==> config.mk <==
export PLATFORM = ihp-sg13g2
export DESIGN_NAME = lza_normalizer
export DESIGN_NICKNAME = d
export VERILOG_FILES = /design/src/rtl/lza_normalizer.sv
export SDC_FILE = /design/constraint.sdc
export NUM_CORES = 1
export LEC_CHECK = 0
export ABC_CLOCK_PERIOD_IN_PS = 1600
export BUFFER_PORTS_ARGS = -buffer_cell sg13g2_buf_2
export CAP_MARGIN = 20
export CORE_UTILIZATION = 55
export CTS_CLUSTER_DIAMETER = 80
export CTS_CLUSTER_SIZE = 7
export DETAILED_ROUTE_END_ITERATION = 10
export GPL_TIMING_DRIVEN = 0
export PLACE_DENSITY = 0.79
export SLEW_MARGIN = 10
export SYNTH_ARGS = -nofsm -noshare
export SYNTH_HDL_FRONTEND = slang
export SYNTH_SLANG_ARGS = --single-unit
==> constraint.sdc <==
create_clock -name clk -period 1.6 [get_ports clk]
set_input_delay 0 -clock clk [delete_from_list [all_inputs] [get_ports clk]]
set_output_delay 0 -clock clk [all_outputs]
set_load 0.05 [all_outputs]
==> src/rtl/lza_normalizer.sv <==
// Post-LZA normalizer: shifts the adder sum by the anticipated count, fixes a one-short estimate
// and adjusts the exponent. Optional LZA_NORM_ERRCNT_EN adds the err_count correction counter.
module lza_normalizer #(
  parameter int CSIG_WIDTH = 23,
  parameter int EXP_WIDTH  = 8
) (
  input  logic                  clk,
  input  logic                  rst_n,
  input  logic                  in_valid,
  output logic                  in_ready,
  input  logic [CSIG_WIDTH:0]   in_sum,
  input  logic [5:0]            in_ld_count,
  input  logic [EXP_WIDTH-1:0]  in_exp,
  input  logic                  in_sign,
  output logic                  out_valid,
  input  logic                  out_ready,
  output logic [CSIG_WIDTH:0]   out_sig,
  output logic [EXP_WIDTH-1:0]  out_exp,
  output logic                  out_sign,
  output logic                  out_zero,
  output logic                  out_underflow,
  output logic                  out_corr
`ifdef LZA_NORM_ERRCNT_EN
  ,
  output logic [15:0]           err_count
`endif
);

  localparam int          LP_MAX_INT = (CSIG_WIDTH > 63) ? 63 : CSIG_WIDTH;
  localparam logic [5:0]  LP_MAX_SH  = 6'(LP_MAX_INT);

  logic                  w_s1_adv;
  logic                  w_s2_adv;
  logic [5:0]            w_s1_sh;
  logic [CSIG_WIDTH:0]   w_s1_shifted;
  logic                  w_s1_zero;

  logic                  r_s1_valid;
  logic [CSIG_WIDTH:0]   r_s1_sig;
  logic [5:0]            r_s1_sh;
  logic [EXP_WIDTH-1:0]  r_s1_exp;
  logic                  r_s1_sign;
  logic                  r_s1_zero;

  logic                  w_corr;
  logic [CSIG_WIDTH:0]   w_s2_sig;
  logic [EXP_WIDTH:0]    w_total;
  logic [EXP_WIDTH:0]    w_exp_ext;
  logic [EXP_WIDTH:0]    w_exp_diff;
  logic [EXP_WIDTH-1:0]  w_s2_exp;
  logic                  w_s2_uf;

  logic                  r_s2_valid;
  logic [CSIG_WIDTH:0]   r_out_sig;
  logic [EXP_WIDTH-1:0]  r_out_exp;
  logic                  r_out_sign;
  logic                  r_out_zero;
  logic                  r_out_uf;
  logic                  r_out_corr;

  // A stage may load when it is empty or when its content moves on in the same cycle.
  assign w_s2_adv = ~r_s2_valid | out_ready;
  assign w_s1_adv = ~r_s1_valid | w_s2_adv;
  assign in_ready = w_s1_adv;

  always_comb begin
    w_s1_sh = in_ld_count;
    if (in_ld_count > LP_MAX_SH) begin
      w_s1_sh = LP_MAX_SH;
    end
  end

  assign w_s1_shifted = in_sum << w_s1_sh;
  assign w_s1_zero    = (in_sum == '0);

  always_ff @(posedge clk or negedge rst_n) begin
    if (!rst_n) begin
      r_s1_valid <= 1'b0;
      r_s1_sig   <= '0;
      r_s1_sh    <= '0;
      r_s1_exp   <= '0;
      r_s1_sign  <= 1'b0;
      r_s1_zero  <= 1'b0;
    end else if (w_s1_adv) begin
      r_s1_valid <= in_valid;
      if (in_valid) begin
        r_s1_sig  <= w_s1_shifted;
        r_s1_sh   <= w_s1_sh;
        r_s1_exp  <= in_exp;
        r_s1_sign <= in_sign;
        r_s1_zero <= w_s1_zero;
      end
    end
  end

  // The anticipator may be one short: a clear MSB on a nonzero sum needs one more shift.
  assign w_corr     = ~r_s1_zero & ~r_s1_sig[CSIG_WIDTH];
  assign w_s2_sig   = w_corr ? (r_s1_sig << 1) : r_s1_sig;
  assign w_total    = (EXP_WIDTH+1)'(r_s1_sh) + (EXP_WIDTH+1)'(w_corr);
  assign w_exp_ext  = {1'b0, r_s1_exp};
  assign w_exp_diff = w_exp_ext - w_total;

  always_comb begin
    w_s2_uf  = 1'b0;
    w_s2_exp = '0;
    if (!r_s1_zero) begin
      if (w_exp_ext <= w_total) begin
        w_s2_uf = 1'b1;
      end else begin
        w_s2_exp = w_exp_diff[EXP_WIDTH-1:0];
      end
    end
  end

  always_ff @(posedge clk or negedge rst_n) begin
    if (!rst_n) begin
      r_s2_valid <= 1'b0;
      r_out_sig  <= '0;
      r_out_exp  <= '0;
      r_out_sign <= 1'b0;
      r_out_zero <= 1'b0;
      r_out_uf   <= 1'b0;
      r_out_corr <= 1'b0;
    end else if (w_s2_adv) begin
      r_s2_valid <= r_s1_valid;
      if (r_s1_valid) begin
        r_out_sig  <= w_s2_sig;
        r_out_exp  <= w_s2_exp;
        r_out_sign <= r_s1_sign;
        r_out_zero <= r_s1_zero;
        r_out_uf   <= w_s2_uf;
        r_out_corr <= w_corr;
      end
    end
  end

  assign out_valid     = r_s2_valid;
  assign out_sig       = r_out_sig;
  assign out_exp       = r_out_exp;
  assign out_sign      = r_out_sign;
  assign out_zero      = r_out_zero;
  assign out_underflow = r_out_uf;
  assign out_corr      = r_out_corr;

`ifdef LZA_NORM_ERRCNT_EN
  logic [15:0] r_err_count;

  // Counts delivered beats that needed the correction shift; sticks at all-ones.
  always_ff @(posedge clk or negedge rst_n) begin
    if (!rst_n) begin
      r_err_count <= '0;
    end else if (r_s2_valid & out_ready & r_out_corr & (r_err_count != 16'hFFFF)) begin
      r_err_count <= r_err_count + 16'd1;
    end
  end

  assign err_count = r_err_count;
`endif

endmodule

==> ihp-sg13g2_excerpts/config.mk <==
# Some lines of ihp-sg13g2/config.mk
# The design's config.mk overrides what is set with ?=.
export DONT_USE_CELLS += \
sg13g2_lgcp_1 \
sg13g2_sighold \
sg13g2_slgcp_1 \
sg13g2_dfrbp_2
export MIN_ROUTING_LAYER    ?= Metal2
export MAX_ROUTING_LAYER    ?= Metal5
==> ihp-sg13g2_excerpts/tech.lef <==
# Some lines of ihp-sg13g2/lef/sg13g2_tech.lef
LAYER Metal2
  TYPE ROUTING ;
  DIRECTION VERTICAL ;
  PITCH 0.48 ;
  WIDTH 0.20 ;
END Metal2
LAYER Metal3
  TYPE ROUTING ;
  DIRECTION HORIZONTAL ;
  PITCH 0.42 ;
  WIDTH 0.20 ;
END Metal3
LAYER Metal4
  TYPE ROUTING ;
  DIRECTION VERTICAL ;
  PITCH 0.48 ;
  WIDTH 0.20 ;
END Metal4
LAYER Metal5
  TYPE ROUTING ;
  DIRECTION HORIZONTAL ;
  PITCH 0.42 ;
  WIDTH 0.20 ;
END Metal5
# Some lines of ihp-sg13g2/lef/sg13g2_stdcell.lef
SITE CoreSite
  CLASS CORE ;
  SIZE 0.48 BY 3.78 ;
END CoreSite
==> ihp-sg13g2_excerpts/setRC.tcl <==
# Some lines of ihp-sg13g2/setRC.tcl
# Resistance in kohm and capacitance in pF, per um of wire. Final timing uses extracted values instead.
set_layer_rc -layer Metal2 -resistance 2.53519E-03 -capacitance 1.69121E-04
set_layer_rc -layer Metal3 -resistance 1.54329E-03 -capacitance 1.82832E-04
set_layer_rc -layer Metal4 -resistance 6.31424E-04 -capacitance 1.66454E-04
set_layer_rc -layer Metal5 -resistance 6.84051E-04 -capacitance 8.57431E-05
set_wire_rc -signal -resistance 2.07259E-03 -capacitance 1.73072E-04
set_wire_rc -clock -resistance 2.48603E-03 -capacitance 1.44812E-04
==> ihp-sg13g2_excerpts/cells.lib <==
/* An excerpt, not the whole library; the values are those that the flow read. Cells: for some kinds
   of gate, the type with the most instances after synthesis of the first run. It also covers part
   of the worst setup path after layout of the first run. Delay tables are given for some arcs of
   that path. Of an arc's conditions, only those that set its delay on the path are kept. Everything
   else is left out. */
/* ihp-sg13g2/lib/sg13g2_stdcell_typ_1p20V_25C.lib */
library (sg13g2_stdcell_typ_1p20V_25C) {
  delay_model : table_lookup;
  capacitive_load_unit (1,pf);
  leakage_power_unit : "1pW";
  time_unit : "1ns";
  voltage_unit : "1V";
  nom_temperature : 25;
  nom_voltage : 1.2;
  operating_conditions (sg13g2_stdcell_typ_1p20V_25C) {
    process : 1;
    temperature : 25;
    voltage : 1.2;
  }
  lu_table_template (TIMING_DELAY_7x7ds1) {
    variable_1 : input_net_transition;
    variable_2 : total_output_net_capacitance;
  }
  cell (sg13g2_a221oi_1) {
    area : 14.5152;
    pin (Y) {
      direction : "output";
      function : "!((A1*A2)+(B1*B2)+C1)";
      max_capacitance : 0.3;
      timing () {
        related_pin : "A2";
        timing_sense : negative_unate;
        timing_type : combinational;
        when : "(A1 * B1 * !B2 * !C1)";
        cell_rise (TIMING_DELAY_7x7ds1) {
          index_1 ("0.0186, 0.0966, 0.174, 0.3294, 0.6408, 1.263, 2.5074");
          index_2 ("0.001, 0.0234, 0.039, 0.0648, 0.108, 0.18, 0.3");
          values ( \
            "0.118621, 0.318279, 0.455509, 0.682144, 1.06126, 1.69295, 2.74547", \
            "0.148888, 0.349803, 0.48724, 0.714417, 1.09371, 1.72585, 2.77782", \
            "0.16945, 0.373222, 0.510878, 0.738071, 1.11769, 1.74922, 2.80309", \
            "0.200227, 0.415539, 0.554807, 0.782205, 1.16219, 1.79458, 2.84683", \
            "0.241427, 0.486626, 0.633852, 0.867223, 1.24912, 1.88153, 2.93511", \
            "0.2868, 0.592015, 0.759565, 1.01333, 1.41199, 2.05194, 3.10514", \
            "0.339234, 0.742133, 0.949066, 1.24206, 1.68704, 2.36914, 3.44898" \
          );
        }
      }
    }
    pin (A1) {
      direction : "input";
      capacitance : 0.00296655;
      rise_capacitance : 0.00294125;
      fall_capacitance : 0.00299185;
    }
    pin (A2) {
      direction : "input";
      capacitance : 0.00300247;
      rise_capacitance : 0.00305076;
      fall_capacitance : 0.00295419;
    }
    pin (B1) {
      direction : "input";
      capacitance : 0.00292453;
      rise_capacitance : 0.00291621;
      fall_capacitance : 0.00293285;
    }
    pin (B2) {
      direction : "input";
      capacitance : 0.00302059;
      rise_capacitance : 0.00308525;
      fall_capacitance : 0.00295594;
    }
    pin (C1) {
      direction : "input";
      capacitance : 0.0028559;
      rise_capacitance : 0.00293337;
      fall_capacitance : 0.00277843;
    }
  }
  cell (sg13g2_a22oi_1) {
    area : 10.8486;
    cell_leakage_power : 138.865;
    pin (Y) {
      direction : "output";
      function : "!((A1*A2)+(B1*B2))";
      max_capacitance : 0.3;
    }
    pin (A1) {
      direction : "input";
      capacitance : 0.00310361;
      rise_capacitance : 0.00308057;
      fall_capacitance : 0.00312665;
    }
    pin (A2) {
      direction : "input";
      capacitance : 0.00309569;
      rise_capacitance : 0.00314706;
      fall_capacitance : 0.00304433;
    }
    pin (B1) {
      direction : "input";
      capacitance : 0.00303787;
      rise_capacitance : 0.00317505;
      fall_capacitance : 0.0029007;
    }
    pin (B2) {
      direction : "input";
      capacitance : 0.00301539;
      rise_capacitance : 0.00307879;
      fall_capacitance : 0.002952;
    }
  }
  cell (sg13g2_buf_1) {
    area : 7.2576;
    cell_leakage_power : 110.317;
    pin (X) {
      direction : "output";
      function : "A";
      max_capacitance : 0.3;
    }
    pin (A) {
      direction : "input";
      capacitance : 0.00226339;
      rise_capacitance : 0.00229273;
      fall_capacitance : 0.00223405;
    }
  }
  cell (sg13g2_dfrbpq_1) {
    area : 48.9888;
    cell_leakage_power : 510.516;
    pin (Q) {
      direction : "output";
      function : "IQ";
      max_capacitance : 0.3;
      timing () {
        related_pin : "CLK";
        timing_sense : non_unate;
        timing_type : rising_edge;
        cell_fall (TIMING_DELAY_7x7ds1) {
          index_1 ("0.0186, 0.0966, 0.174, 0.3294, 0.6408, 1.263, 2.5074");
          index_2 ("0.001, 0.0234, 0.039, 0.0648, 0.108, 0.18, 0.3");
          values ( \
            "0.154285, 0.209118, 0.243731, 0.300859, 0.396453, 0.555453, 0.820278", \
            "0.191894, 0.246853, 0.281603, 0.338701, 0.434144, 0.593605, 0.857955", \
            "0.217177, 0.272107, 0.306819, 0.363899, 0.459339, 0.618299, 0.883161", \
            "0.253708, 0.308658, 0.343414, 0.400468, 0.495945, 0.654813, 0.919667", \
            "0.304544, 0.359502, 0.394272, 0.451322, 0.546755, 0.705678, 0.97054", \
            "0.373717, 0.428682, 0.463415, 0.520528, 0.615938, 0.774976, 1.03977", \
            "0.460282, 0.51517, 0.549932, 0.607023, 0.702482, 0.861511, 1.12629" \
          );
        }
      }
    }
    pin (CLK) {
      direction : "input";
      capacitance : 0.00276968;
      rise_capacitance : 0.00296935;
      fall_capacitance : 0.00253673;
    }
    pin (D) {
      direction : "input";
      capacitance : 0.00141962;
      rise_capacitance : 0.00140953;
      fall_capacitance : 0.00142972;
    }
    pin (RESET_B) {
      direction : "input";
      capacitance : 0.00508666;
      rise_capacitance : 0.00509659;
      fall_capacitance : 0.00507838;
    }
    ff (IQ,IQN) {
      clear : "RESET_B'";
      clocked_on : "CLK";
      next_state : "D";
    }
  }
  cell (sg13g2_mux2_1) {
    area : 18.144;
    cell_leakage_power : 246.339;
    pin (X) {
      direction : "output";
      function : "(!S*A0)+(S*A1)";
      max_capacitance : 0.3;
    }
    pin (A0) {
      direction : "input";
      capacitance : 0.00278055;
      rise_capacitance : 0.00282301;
      fall_capacitance : 0.00273808;
    }
    pin (A1) {
      direction : "input";
      capacitance : 0.00288461;
      rise_capacitance : 0.0029269;
      fall_capacitance : 0.00284232;
    }
    pin (S) {
      direction : "input";
      capacitance : 0.00505031;
      rise_capacitance : 0.00509659;
      fall_capacitance : 0.00500403;
    }
  }
  cell (sg13g2_nand2_1) {
    area : 7.2576;
    cell_leakage_power : 81.2456;
    pin (Y) {
      direction : "output";
      function : "!(A*B)";
      max_capacitance : 0.3;
    }
    pin (A) {
      direction : "input";
      capacitance : 0.00288593;
      rise_capacitance : 0.00292764;
      fall_capacitance : 0.00284422;
    }
    pin (B) {
      direction : "input";
      capacitance : 0.00297812;
      rise_capacitance : 0.00309603;
      fall_capacitance : 0.0028602;
    }
  }
  cell (sg13g2_o21ai_1) {
    area : 9.072;
    pin (Y) {
      direction : "output";
      function : "!((A1+A2)*B1)";
      max_capacitance : 0.3;
      timing () {
        related_pin : "A2";
        timing_sense : negative_unate;
        timing_type : combinational;
        cell_rise (TIMING_DELAY_7x7ds1) {
          index_1 ("0.0186, 0.0966, 0.174, 0.3294, 0.6408, 1.263, 2.5074");
          index_2 ("0.001, 0.0234, 0.039, 0.0648, 0.108, 0.18, 0.3");
          values ( \
            "0.0584838, 0.216364, 0.323736, 0.501108, 0.797254, 1.29094, 2.11355", \
            "0.0878974, 0.251992, 0.359716, 0.537206, 0.834034, 1.32767, 2.1505", \
            "0.108542, 0.286795, 0.394957, 0.572486, 0.869307, 1.3633, 2.186", \
            "0.138326, 0.351492, 0.466028, 0.646014, 0.942668, 1.43697, 2.25916", \
            "0.182284, 0.454787, 0.590403, 0.787454, 1.09313, 1.58775, 2.4096", \
            "0.246029, 0.602823, 0.773941, 1.01491, 1.36082, 1.8818, 2.7062", \
            "0.341258, 0.812032, 1.03885, 1.34698, 1.78162, 2.39048, 3.28783" \
          );
        }
      }
    }
    pin (A1) {
      direction : "input";
      capacitance : 0.00337155;
      rise_capacitance : 0.00346418;
      fall_capacitance : 0.00327892;
    }
    pin (A2) {
      direction : "input";
      capacitance : 0.0033406;
      rise_capacitance : 0.00352754;
      fall_capacitance : 0.00315366;
    }
    pin (B1) {
      direction : "input";
      capacitance : 0.00320963;
      rise_capacitance : 0.00329962;
      fall_capacitance : 0.00311964;
    }
  }
}
# Yosys cells after proc, flatten, opt, wreduce, memory -nomap -nowiden
# Index checks and enable logic that the tools add are counted.
dict set report word_totals {
  ff_bits 78
  wordCells 34
  output_inout_bits 38
  input_bits 43
}
dict set report op_classes {
  bitwise 7
  n_mux 6
  n_lt_le_gt_ge 2
  n_addsub 2
  reduce_logical 3
  n_shift 1
}
# op n
set ops {}
lappend ops {{$logic_not A24 Y1} 1}
lappend ops {{$mux W24} 1}
lappend ops {{$shl A24 B6 Y24} 1}
lappend ops {{$mux W8} 2}
lappend ops {{$le A8 B7 Y1} 1}
lappend ops {{$sub A8 B7 Y8} 1}
lappend ops {{$add A6 B1 Y7} 1}
lappend ops {{$gt A6 B5 Y1 const B} 1}
lappend ops {{$mux W6} 1}
lappend ops {{$not A1 Y1} 4}
lappend ops {{$reduce_and A2 Y1} 2}
lappend ops {{$mux W1} 2}
lappend ops {{$or A1 B1 Y1} 2}
lappend ops {{$and A1 B1 Y1} 1}

# Depth between registers and ports, before layout
# Gate-level depths: netlist of the first run.
dict set report depth {
  depth_word 6
  mapped_depth 9
  ltp_nobuf 7
}

# Worst setup path after synthesis of the first run
# Ideal clock, no wire load.
dict set report synth_timing {
  path_type {register to register}
  from {register r_s2_valid, in the netlist out_valid}
  to {register r_s1_exp[4]}
  arrival_time_ns 1.477
  t_required_ns 1.478
  setup_time_ns 0.122
  setup_slack_ns 0.001
  path_buffers 2
  stages_incl_launch_ff 6
  period_less_slack_ns 1.599
  path_cell_list {dfrbpq_1 > nand3b_1 > nand2_1 > buf_1 > buf_1 > mux2_1}
}
dict set report synth_between {
  elab_chain_cells 4
}
# item line
set synth_lines {}
lappend synth_lines {{from (decl)} 53} ;# logic r_s2_valid;
lappend synth_lines {{from (signal assigned)} 125} ;# r_s2_valid <= r_s1_valid;
lappend synth_lines {{$not A1 Y1} 62} ;# assign w_s2_adv = ~r_s2_valid | out_ready;
lappend synth_lines {{$or A1 B1 Y1} 62}
lappend synth_lines {{$or A1 B1 Y1} 63} ;# assign w_s1_adv = ~r_s1_valid | w_s2_adv;
lappend synth_lines {{net in_ready} 10} ;# output logic in_ready,
lappend synth_lines {{$reduce_and A2 Y1 (no source line)} n/a}
lappend synth_lines {{to (signal assigned)} 89} ;# r_s1_exp <= in_exp;
lappend synth_lines {{to (decl)} 41} ;# logic [EXP_WIDTH-1:0] r_s1_exp;
# The timed path passes the listed nets, and every way through them passes these cells.
# A chain may end at the register's enable or synchronous reset.

# Worst setup path in the final report of the first run
dict set report layout_timing {
  from {register r_s1_zero}
  to {register r_out_exp[3], in the netlist out_exp[3]}
}
dict set report layout_between {
  elab_chain_cells 6
  word_cells_on_any_way 7
  cone_classes {add/sub (2); order compare (1); mux (2); bitwise (2)}
}
# item line
set layout_lines {}
lappend layout_lines {{from (decl)} 43} ;# logic r_s1_zero;
lappend layout_lines {{from (signal assigned)} 91} ;# r_s1_zero <= w_s1_zero;
lappend layout_lines {{$not A1 Y1} 97} ;# assign w_corr = ~r_s1_zero & ~r_s1_sig[CSIG_WIDTH];
lappend layout_lines {{$and A1 B1 Y1} 97}
lappend layout_lines {{$add A6 B1 Y7} 99} ;# assign w_total = (EXP_WIDTH+1)'(r_s1_sh) + (EXP_WIDTH+1)'(w_corr);
lappend layout_lines {{$sub A8 B7 Y8 / $le A8 B7 Y1 (equally long branches)} {101, 107}}
lappend layout_lines {{$mux W8} 107} ;# if (w_exp_ext <= w_total) begin
lappend layout_lines {{$mux W8 *} 106} ;# if (!r_s1_zero) begin
lappend layout_lines {{to (signal assigned)} 128} ;# r_out_exp <= w_s2_exp;
lappend layout_lines {{to (decl)} 55} ;# logic [EXP_WIDTH-1:0] r_out_exp;
# Every way passes the cells marked *; elsewhere a longest branch is shown, timed or not.

# The excerpt's cells in the synthesized netlist of the first run
# cell_type n area_um2
set synth_cell_usage {}
lappend synth_cell_usage {mux2_1 83 1506.0}
lappend synth_cell_usage {dfrbpq_1 77 3772.1}
lappend synth_cell_usage {nand2_1 73 529.8}
lappend synth_cell_usage {a22oi_1 32 347.2}
lappend synth_cell_usage {buf_1 32 232.2}
lappend synth_cell_usage {o21ai_1 29 263.1}
lappend synth_cell_usage {a221oi_1 5 72.6}
lappend synth_cell_usage {{types not in the excerpt (24)} 154 1774.5}
lappend synth_cell_usage {total 485 8497.4}

# Worst setup path after layout of the first run, arc by arc
# Loads are pin plus wire capacitance. Wire resistance can move a delay away from a plain table lookup.
dict set report layout_launch {
  path_type {register to register}
  launch_clk_at_ns 0.3266
}
# cell_type pins edge_in_out wire_delay_in_ns in_slew_ns output_load_pF arc_delay_ns
set layout_arcs {}
lappend layout_arcs {dfrbpq_1 {CLK -> Q} {rise -> fall} 0.0000 0.0325 0.0097 0.1821}
lappend layout_arcs {buf_8 {A -> X} {fall -> fall} 0.0001 0.0383 0.0243 0.0807}
lappend layout_arcs {nor2_2 {A -> Y} {fall -> rise} 0.0001 0.0248 0.0331 0.1367}
lappend layout_arcs {nand4_1 {C -> Y} {rise -> fall} 0.0005 0.1534 0.0086 0.1819}
lappend layout_arcs {buf_2 {A -> X} {fall -> fall} 0.0002 0.1382 0.0271 0.1463}
lappend layout_arcs {a221oi_1 {A2 -> Y} {fall -> rise} 0.0004 0.0560 0.0093 0.2074}
lappend layout_arcs {or4_2 {B -> X} {rise -> rise} 0.0002 0.1792 0.0129 0.1740}
lappend layout_arcs {nand4_1 {C -> Y} {rise -> fall} 0.0001 0.0449 0.0035 0.1077}
lappend layout_arcs {buf_2 {A -> X} {fall -> fall} 0.0000 0.0852 0.0158 0.1122}
lappend layout_arcs {o21ai_1 {A2 -> Y} {fall -> rise} 0.0002 0.0378 0.0038 0.0858}
dict set report layout_capture {
  arrival_time_ns 1.7431
  t_required_ns 1.7976
  setup_slack_ns 0.0545
}

==> impl_metrics.yaml, run 1 <==
outcome:
  status: "complete, but fails checks"
  violations: "fanout limit"
finish:
  n_antenna_cell: 0
  drive_above_1_share: 0.189
  final_nets: 699
  fin_cells: 657
  postLayoutCellArea_um2: 10400
  syn_to_final_growth_pct: 22.8
power_and_ir_drop:
  switching_share: 0.251
  clock_power_share: 0.215
  combinationalPowerShare: 0.254
  internal_power_mw: 4.32
  p_leak_nw: 359
  peakVddDrop_mv: 8.99
  p_sw_mw: 1.45
  power_mw: 5.77
  p_per_area_nw_per_um2: 552
  seq_power_share: 0.531
synth:
  synth_cell_types: 31
  synthesis.nets: 528
  yosysMostFrequentCell: "mux2_1"
  synthTopCellsByCount: "mux2_1 (83), dfrbpq_1 (77), nand2_1 (73), a22oi_1 (32), buf_1 (32)"
  ys_seq_elements: 77
  synth.avg_cell_area_um2: 17.5
  synth_area_um2: 8500
  synth_flop_cell: "dfrbpq_1"
  syn_inst: 485
  yosysTopAreaCell: "dfrbpq_1"
  yosys.area.top_type_share: 0.444
  ys_warn_count: 1
  yosysSeqAreaShare: 0.444
  synthTopCellsByArea: "dfrbpq_1 (44%), mux2_1 (18%), nand2_1 (6.2%)"
critical_path:
  cp-start-kind: "flip-flop"
  reg2reg_from: "r_s1_zero"
  arrival_ns: 1.74
  critPathMaxFanout: 6
  endpoint: "out_exp[3]"
  startpoint: "r_s1_zero"
  path_class: "reg -> reg"
  reg2reg_depth: 9
  reg2reg_to: "out_exp[3]"
  crit_required_ns: 1.80
  end_kind: "flip-flop"
  timing.reg2reg.setup_slack_ns: 0.05
run:
  cap_violations: 0
worst_hold_path:
  hold_class: "in -> reg"
  min_from: "in_ld_count[2]"
routing:
  wirelength_um: 17800
  drt_iter0_markers: 326
  via_per_inst: 6.54
  ant_nets: 0
  vias: 4298
  route.detailed.drc: 0
  first_pass_iters: 5
  avgRoutedWirePerCell_um: 27.1
timing:
  drv_fanout: 1
  whs_ns: 0.0205
  fin_setup_tns_ns: 0
  finClkSkew_ns: 0.00250
  setup_viol: 0
  final_hold_viol_count: 0
  final-max-slew-violation-count: 0
  fmax_mhz: 647
  worstMarginPinSlew_ns: 0.287
  maxSlewHeadroom: 0.885
  fin_crit_sh: 0.966
  period_minus_slack_ns: 1.55
  rsz0062_at_grt: "yes"
cts:
  cts_inserted_buffers: 17
  clock_path_buffers: 2
  root_buffer: "buf_4"
  cts_sinks: 77
  cts_tree: "built"
  clk_pin_slew_ns: 0.03
  clk_latency_ns: 0.33
  h-tree-depth: 4
placed_design:
  placed_cells: 605
  place.gp.congestion: 0.548
  placed_area_um2: 9510
  hpwl_um: 14100
  portBuffers: 80
floorplanning:
  core-area_um2: 15000
  die_h_um: 159
  boundaryPins: 81
  tapCellCount: 0
  rows: 32
  die_w_um: 159
  start_util: 0.567
  die-area_um2: 25400
global_routing:
  antenna_found_initial: 0
  grt_max_degree: 17
  grt-ovfl-total: 0
  grt_pass1_vias: 4342
  gr-usage-all-layers: 0.0942
  grt_pass1_wl_um: 28200
==> power groups by stage <==
stage / Combinational (mW) / Clock, mW / Sequential (mW)
after floorplan: 0.681 / 0 / 3.35
after global placement: 1.30 / 0 / 3.08
after detailed placement: 1.37 / 0 / 3.09
after CTS: 1.41 / 1.26 / 3.06
after global routing: 1.57 / 1.34 / 3.08
final: 1.46 / 1.24 / 3.06
==> per-stage QoR <==
stage	worst slack, ns	utilization
after global placement	-0.0264	0.616
after CTS	0.00720	0.685
after detailed placement	-0.261	0.635
final	0.0545	0.697
after floorplan	0.000691	-
after global routing	-0.0495	0.697
==> state kept, by name, indices dropped and copies added, names as in the netlist <==
name,count
r_s1_zero,1
out_sig,24
r_s1_sign,1
out_zero,1
out_exp,8
out_underflow,1
out_valid,1
out_corr,1
out_sign,1
r_s1_sig,24
r_s1_valid,1
r_s1_exp,8
r_s1_sh,5
==> critical path, cell delays in order, from the launching register on <==
cell and delay, ns:
dfrbpq_1 0.18, buf_8 0.08, nor2_2 0.14, nand4_1 0.18, buf_2 0.15, a221oi_1 0.21, or4_2 0.17, nand4_1 0.11
buf_2 0.11, o21ai_1 0.09
==> cell families (layout without fill, tap and decap cells) <==
kind of cell / count (synthesis) / count (layout) / synth area share
buf+inv: 55 / 227 / 0.0483
compound gates: 91 / 91 / 0.110
xor+xnor: 12 / 12 / 0.0205
simple gates: 158 / 158 / 0.160
mux: 92 / 92 / 0.218
flops: 77 / 77 / 0.444
==> worst min-delay path by stage <==
stage | slack, ns | depth (start not counted) | to
global placement | 0.19 | 2 | r_s1_valid
global route | 0.02 | 5 | r_s1_sig[3]
detailed placement | 0.20 | 2 | r_s1_exp[3]
CTS | 0.0005 | 5 | r_s1_sig[3]
floorplan | 0.1 | 0 | out_corr
finish | 0.02 | 5 | r_s1_sig[3]
==> area by class of cell <==
class,instances,area (µm²)
Buffer,36,299
Clock buffer,17,392
Clock inverter,3,16.3
Fill cell,693,4540
Inverter,17,92.5
Multi-Input combinational cell,353,4380
Sequential cell,77,3770
Timing Repair Buffer,154,1490
==> metal layers <==
layer | wire length (µm) | share of wire | GRT usage
Metal5 | 0 | 0 | 0
Metal2 | 9660 | 0.54 | 0.254
Metal3 | 7320 | 0.41 | 0.136
Metal4 | 859 | 0.048 | 0.00142
==> placed cells by master, fill, tap and decap left out, types with 4 or more instances in the layout <==
cell type / n
nand3_1: 8
and2_1: 15
dlygate4sd3_1: 18
nand2_1: 70
nor2b_1: 6
inv_1: 20
xor2_1: 4
o21ai_1: 29
mux2_1: 83
buf_8: 21
nor4_1: 6
a21oi_1: 15
nand4_1: 6
nand2b_1: 9
buf_2: 88
buf_1: 78
a22oi_1: 32
a21o_1: 7
and3_1: 4
dfrbpq_1: 77
nor3_1: 4
nor2_1: 13
mux4_1: 9
xnor2_1: 8
a221oi_1: 5
==> repair_timing <==
item / in CTS / in global routing
gates resized for setup: 3 / 22
cloned: 0 / 0
endpoints found under the setup margin: 9 / 21
hold buffers: 18 / 0
pin swaps: 3 / 20
setup buffers: 5 / 11
hold endpoints to repair: 12 / 0
Power figures use the tool's default switching activity.
==> run 2, diff against run 1 <==
--- a/config.mk
+++ b/config.mk
@@ -5,6 +5,7 @@
 export SDC_FILE = /design/constraint.sdc
 export NUM_CORES = 1
 export LEC_CHECK = 0
+export ABC_AREA = 1
 export ABC_CLOCK_PERIOD_IN_PS = 1600
 export BUFFER_PORTS_ARGS = -buffer_cell sg13g2_buf_2
 export CAP_MARGIN = 20
==> impl_metrics.yaml, run 2 <==
power_and_ir_drop:
  p_leak_nw: 316
  power_mw: 6.36
  switching_share: 0.292
  peakVddDrop_mv: 14.0
  p_per_area_nw_per_um2: 621
  p_sw_mw: 1.86
  seq_power_share: 0.513
  internal_power_mw: 4.50
  clock_power_share: 0.197
  combinationalPowerShare: 0.290
synth:
  synth.avg_cell_area_um2: 13.9
  synthTopCellsByArea: "dfrbpq_1 (46%), nand2_1 (10%), o21ai_1 (8.0%)"
  yosys.area.top_type_share: 0.459
  synthTopCellsByCount: "nand2_1 (118), dfrbpq_1 (77), inv_1 (75), o21ai_1 (72), a21oi_1 (54)"
  synth_area_um2: 8220
  yosysSeqAreaShare: 0.459
  ys_seq_elements: 77
  ys_warn_count: 1
  synth_flop_cell: "dfrbpq_1"
  yosysMostFrequentCell: "nand2_1"
  synth_cell_types: 26
  syn_inst: 592
  synthesis.nets: 635
  yosysTopAreaCell: "dfrbpq_1"
critical_path:
  cp-start-kind: "flip-flop"
  crit_required_ns: 1.81
  reg2reg_from: "r_s1_sig[23]"
  end_kind: "flip-flop"
  startpoint: "r_s1_sig[23]"
  path_class: "reg -> reg"
  arrival_ns: 1.82
  critPathMaxFanout: 4
finish:
  register_area_um2: 3780
  fin_cells: 779
  drive_above_1_share: 0.187
  final_cell_mix: "nand2_1 (113), buf_2 (88), buf_1 (86)"
  postLayoutCellArea_um2: 10200
  n_antenna_cell: 0
  syn_to_final_growth_pct: 24.6
  layout_commonest_cell: "nand2_1"
  final_nets: 821
  multiInputGateArea_um2: 3750
  final_core_util: 0.717
  n_fill_cell: 707
timing:
  setup_viol: 1
  fmax_mhz: 623
  fin_crit_sh: 1.00
  final-max-slew-violation-count: 0
  whs_ns: 0.0467
  finClkSkew_ns: 0.00698
  drv_fanout: 1
  rsz0062_at_grt: "yes"
  maxSlewHeadroom: 0.869
  period_minus_slack_ns: 1.60
  final_hold_viol_count: 0
  worstMarginPinSlew_ns: 0.328
  worst_slack_ns: -0.00422
  fin_setup_tns_ns: -0.00422
routing:
  via_per_inst: 6.15
  dr_wl_metal4_um: 1290
  metal3WireLength_um: 8150
  first_pass_iters: 7
  wirelength_um: 18500
  wl_metal2_um: 9060
  vias: 4791
  avgRoutedWirePerCell_um: 23.8
  route.detailed.drc: 0
  ant_nets: 0
  drt_iter0_markers: 331
cts:
  root_buffer: "buf_4"
  clock_path_buffers: 2
  cts_tree: "built"
  cts_sinks: 77
  h-tree-depth: 4
  clk_latency_ns: 0.33
  clk_pin_slew_ns: 0.03
  cts_inserted_buffers: 17
run:
  cap_violations: 0
placed_design:
  dpl_worst_slack_ns: -0.282
  hpwl_um: 14400
  placed_area_um2: 9260
  place.gp.congestion: 0.542
  placed_cells: 716
  portBuffers: 79
global_routing:
  antenna_found_initial: 0
  grt_max_degree: 17
  grt_pass1_vias: 4676
  gr-usage-all-layers: 0.0993
  grt_pass1_wl_um: 28500
  grt-ovfl-total: 0
floorplanning:
  core-area_um2: 14300
  boundaryPins: 81
  tapCellCount: 0
  die_h_um: 157
  start_util: 0.575
  die_w_um: 157
  rows: 31
  die-area_um2: 24700
outcome:
  status: "complete, but fails checks"
  violations: "fanout limit, setup timing"
worst_hold_path:
  min_from: "in_ld_count[1]"
  hold_class: "in -> reg"
## run 2: cell types whose count changed in the layout (fill, tap and decap cells not counted), moves of 18 or more
| cell | delta |
|---|---|
| a21oi_1 | +39 |
| mux2_1 | -73 |
| inv_1 | +56 |
| nand2_1 | +43 |
| o21ai_1 | +43 |
| nor2_1 | +18 |
## run 2: worst paths after layout
path,to,slack [ns],cells past startpoint
setup / recovery,out_exp[2],-0.004,15
hold / removal,r_s1_sig[8],0.05,5
setup reg to reg,out_exp[2],-0.004,15
hold reg to reg,out_exp[2],0.29,2
max in group asynchronous,r_s1_sig[21],0.65,6
min in group asynchronous,r_s1_sig[10],0.36,3
## run 2: worst max-delay path: stages, from the launching register on
cell,delay (ns)
dfrbpq_2,0.21
nor2_2,0.09
buf_8,0.09
buf_16,0.06
nand3_1,0.14
nand2b_2,0.07
nand3_1,0.09
nand2_2,0.07
buf_1,0.07
buf_1,0.07
buf_1,0.09
buf_1,0.08
buf_1,0.08
xor2_1,0.13
nand3_1,0.11
nand2_1,0.04
## run 2: cell type report
cell class | count | area share
buffer | 34 | 0.0312
clock buffer | 17 | 0.0383
clock inverter | 3 | 0.00160
inverter | 75 | 0.0402
multi-input combinational | 406 | 0.366
sequential | 77 | 0.369
timing repair buffer | 167 | 0.153
## run 2: power groups by stage
stage | logic [mW] | registers [mW] | clock network (mW)
final | 1.85 | 3.26 | 1.25
after global routing | 1.99 | 3.30 | 1.35
after CTS | 1.75 | 3.26 | 1.27
after detailed placement | 1.72 | 3.28 | 0
after global placement | 1.64 | 3.27 | 0
after floorplan | 0.685 | 3.75 | 0
## run 2: logic make-up (layout without fill, tap and decap cells)
family,Yosys count,after routing,synth area share
xor+xnor,9,9,0.0159
simple gates,214,214,0.211
compound gates,173,173,0.203
buf+inv,109,296,0.0886
flops,77,77,0.459
mux,10,10,0.0221
## run 2: repair_timing
item | in CTS | in global routing
gates resized for setup | 3 | 15
gates cloned | 0 | 0
pin swaps | 1 | 15
hold endpoints to repair | 17 | 2
hold buffers | 18 | 1
setup buffers | 1 | 23
endpoints found under the setup margin | 9 | 13
## run 2: layer usage
layer	track usage	part of all wire	up-vias
Metal4	0.00276	0.069	5
Metal5	0	0.00081	-
Metal1	-	-	2400
Metal3	0.159	0.44	223
Metal2	0.245	0.49	2163
==> run 3, diff against run 2 <==
--- a/config.mk
+++ b/config.mk
@@ -15,6 +15,7 @@
 export DETAILED_ROUTE_END_ITERATION = 10
 export GPL_TIMING_DRIVEN = 0
 export PLACE_DENSITY = 0.79
+export REMOVE_ABC_BUFFERS = 1
 export SLEW_MARGIN = 10
 export SYNTH_ARGS = -nofsm -noshare
 export SYNTH_HDL_FRONTEND = slang
==> impl_metrics.yaml, run 3 (synthesis results as in run 2) <==
finish:
  syn_to_final_growth_pct: 21.2
  n_fill_cell: 680
  postLayoutCellArea_um2: 9960
  n_antenna_cell: 0
  register_area_um2: 3780
  final_nets: 797
  multiInputGateArea_um2: 3730
  layout_commonest_cell: "nand2_1"
  drive_above_1_share: 0.175
  final_cell_mix: "nand2_1 (116), buf_2 (84), inv_1 (76)"
critical_path:
  critPathMaxFanout: 8
  timing.reg2reg.setup_slack_ns: -0.06
  end_kind: "flip-flop"
  arrival_ns: 1.87
  crit_required_ns: 1.81
  path_class: "reg -> reg"
  cp-start-kind: "flip-flop"
timing:
  setup_viol: 9
  drv_fanout: 1
  finClkSkew_ns: 0.00329
  fmax_mhz: 602
  worstMarginPinSlew_ns: 0.377
  rsz0062_at_grt: "yes"
  fin_crit_sh: 1.04
  maxSlewHeadroom: 0.850
  final-max-slew-violation-count: 0
  fin_setup_tns_ns: -0.289
  worst_slack_ns: -0.0611
  final_hold_viol_count: 0
  period_minus_slack_ns: 1.66
floorplanning:
  die_w_um: 157
  tapCellCount: 0
  rows: 31
  die_h_um: 157
  die-area_um2: 24700
  core-area_um2: 14300
  boundaryPins: 81
  start_util: 0.575
routing:
  vias: 4656
  via_per_inst: 6.17
  ant_nets: 0
  route.detailed.drc: 0
  avgRoutedWirePerCell_um: 23.5
  first_pass_iters: 5
  drt_iter0_markers: 418
  wirelength_um: 17700
cts:
  cts_sinks: 77
  clk_latency_ns: 0.33
  cts_inserted_buffers: 17
  h-tree-depth: 4
  clock_path_buffers: 2
  clk_pin_slew_ns: 0.03
  root_buffer: "buf_4"
  cts_tree: "built"
power_and_ir_drop:
  p_per_area_nw_per_um2: 629
  p_leak_nw: 337
  peakVddDrop_mv: 38.8
global_routing:
  grt-ovfl-total: 0
  grt_max_degree: 17
  antenna_found_initial: 0
  grt_pass1_vias: 4605
  grt_pass1_wl_um: 28500
  gr-usage-all-layers: 0.0993
placed_design:
  portBuffers: 80
  placed_area_um2: 9080
  place.gp.congestion: 0.554
  dpl_worst_slack_ns: -0.435
  hpwl_um: 13800
worst_hold_path:
  hold_class: "in -> reg"
outcome:
  violations: "fanout limit, setup timing"
  status: "complete, but fails checks"
run:
  cap_violations: 0
-- run 3: changes by cell type in the layout (fill, tap and decap cells not counted), moves of 2 or more --
cell           before  now
buf_1              86   73
nand2_1           113  116
buf_4               7    2
dlygate4sd3_1      19   17
nand2_2            16   13
buf_2              88   84
-- run 3: metrics by stage --
stage                     hold WS [ns]  total power [mW]  instances   util
after detailed placement         0.177              4.96        701  0.636
after global routing            0.0284              6.55        755  0.697
final                           0.0409              6.26        755  0.697
after CTS                       0.0225              6.26        744  0.690
after global placement           0.176              4.87        638  0.604
after floorplan                 0.0970              4.39        558      -
-- run 3: path summary, 6_finish.rpt --
check / startpoint / to / cells after the start
max in group asynchronous: rst_n / out_sig[16] / 5
min in group asynchronous: rst_n / r_s1_sig[23] / 3
setup / recovery: r_s1_sig[23] / out_exp[0] / 15
hold reg to reg: out_sign / out_sign / 2
hold / removal: in_ld_count[2] / r_s1_sh[2] / 4
setup reg to reg: r_s1_sig[23] / out_exp[0] / 15
-- run 3: metal layers --
layer,up-vias,GRT usage,part of all wire,routed length (µm)
Metal1,2357,-,-,-
Metal2,2120,0.246,0.50,8910
Metal3,175,0.158,0.44,7880
Metal4,4,0.00349,0.053,945
Metal5,-,0,0.00073,13
-- run 3: layout make-up --
type | instances | area share
clock buffers | 17 | 0.0394
clock inverters | 3 | 0.00164
inverters | 75 | 0.0414
multi-input cells | 406 | 0.375
flip-flops and latches | 77 | 0.379
repair buffers | 177 | 0.164
-- run 3: power by group --
part	total, mW	internal, mW	switching, mW
clock network	1.24	0.758	0.481
logic	1.76	0.569	1.19
registers	3.26	3.12	0.146
total	6.26	4.44	1.82
-- run 3: repair_timing --
item                                    4_1_cts  5_1_grt
hold endpoints to repair                     13        0
gates resized for setup                      13        6
pin swaps                                     6        6
setup buffers                                 7       11
hold buffers                                 17        0
endpoints found under the setup margin       25       21
-- run 3: worst max-delay path, cell delays in order, from the launching register on --
cell and delay (ns):
dfrbpq_2 0.20, nor2_2 0.08, buf_8 0.09, nand4_1 0.13, buf_2 0.15, nor2_2 0.06, nand2_2 0.09, nor2_2 0.07
nand2b_1 0.10, nor2_2 0.05, nand2_2 0.04, nand3_1 0.15, nand2_2 0.06, nand2_2 0.12, nand3_1 0.08, nand2_1 0.07
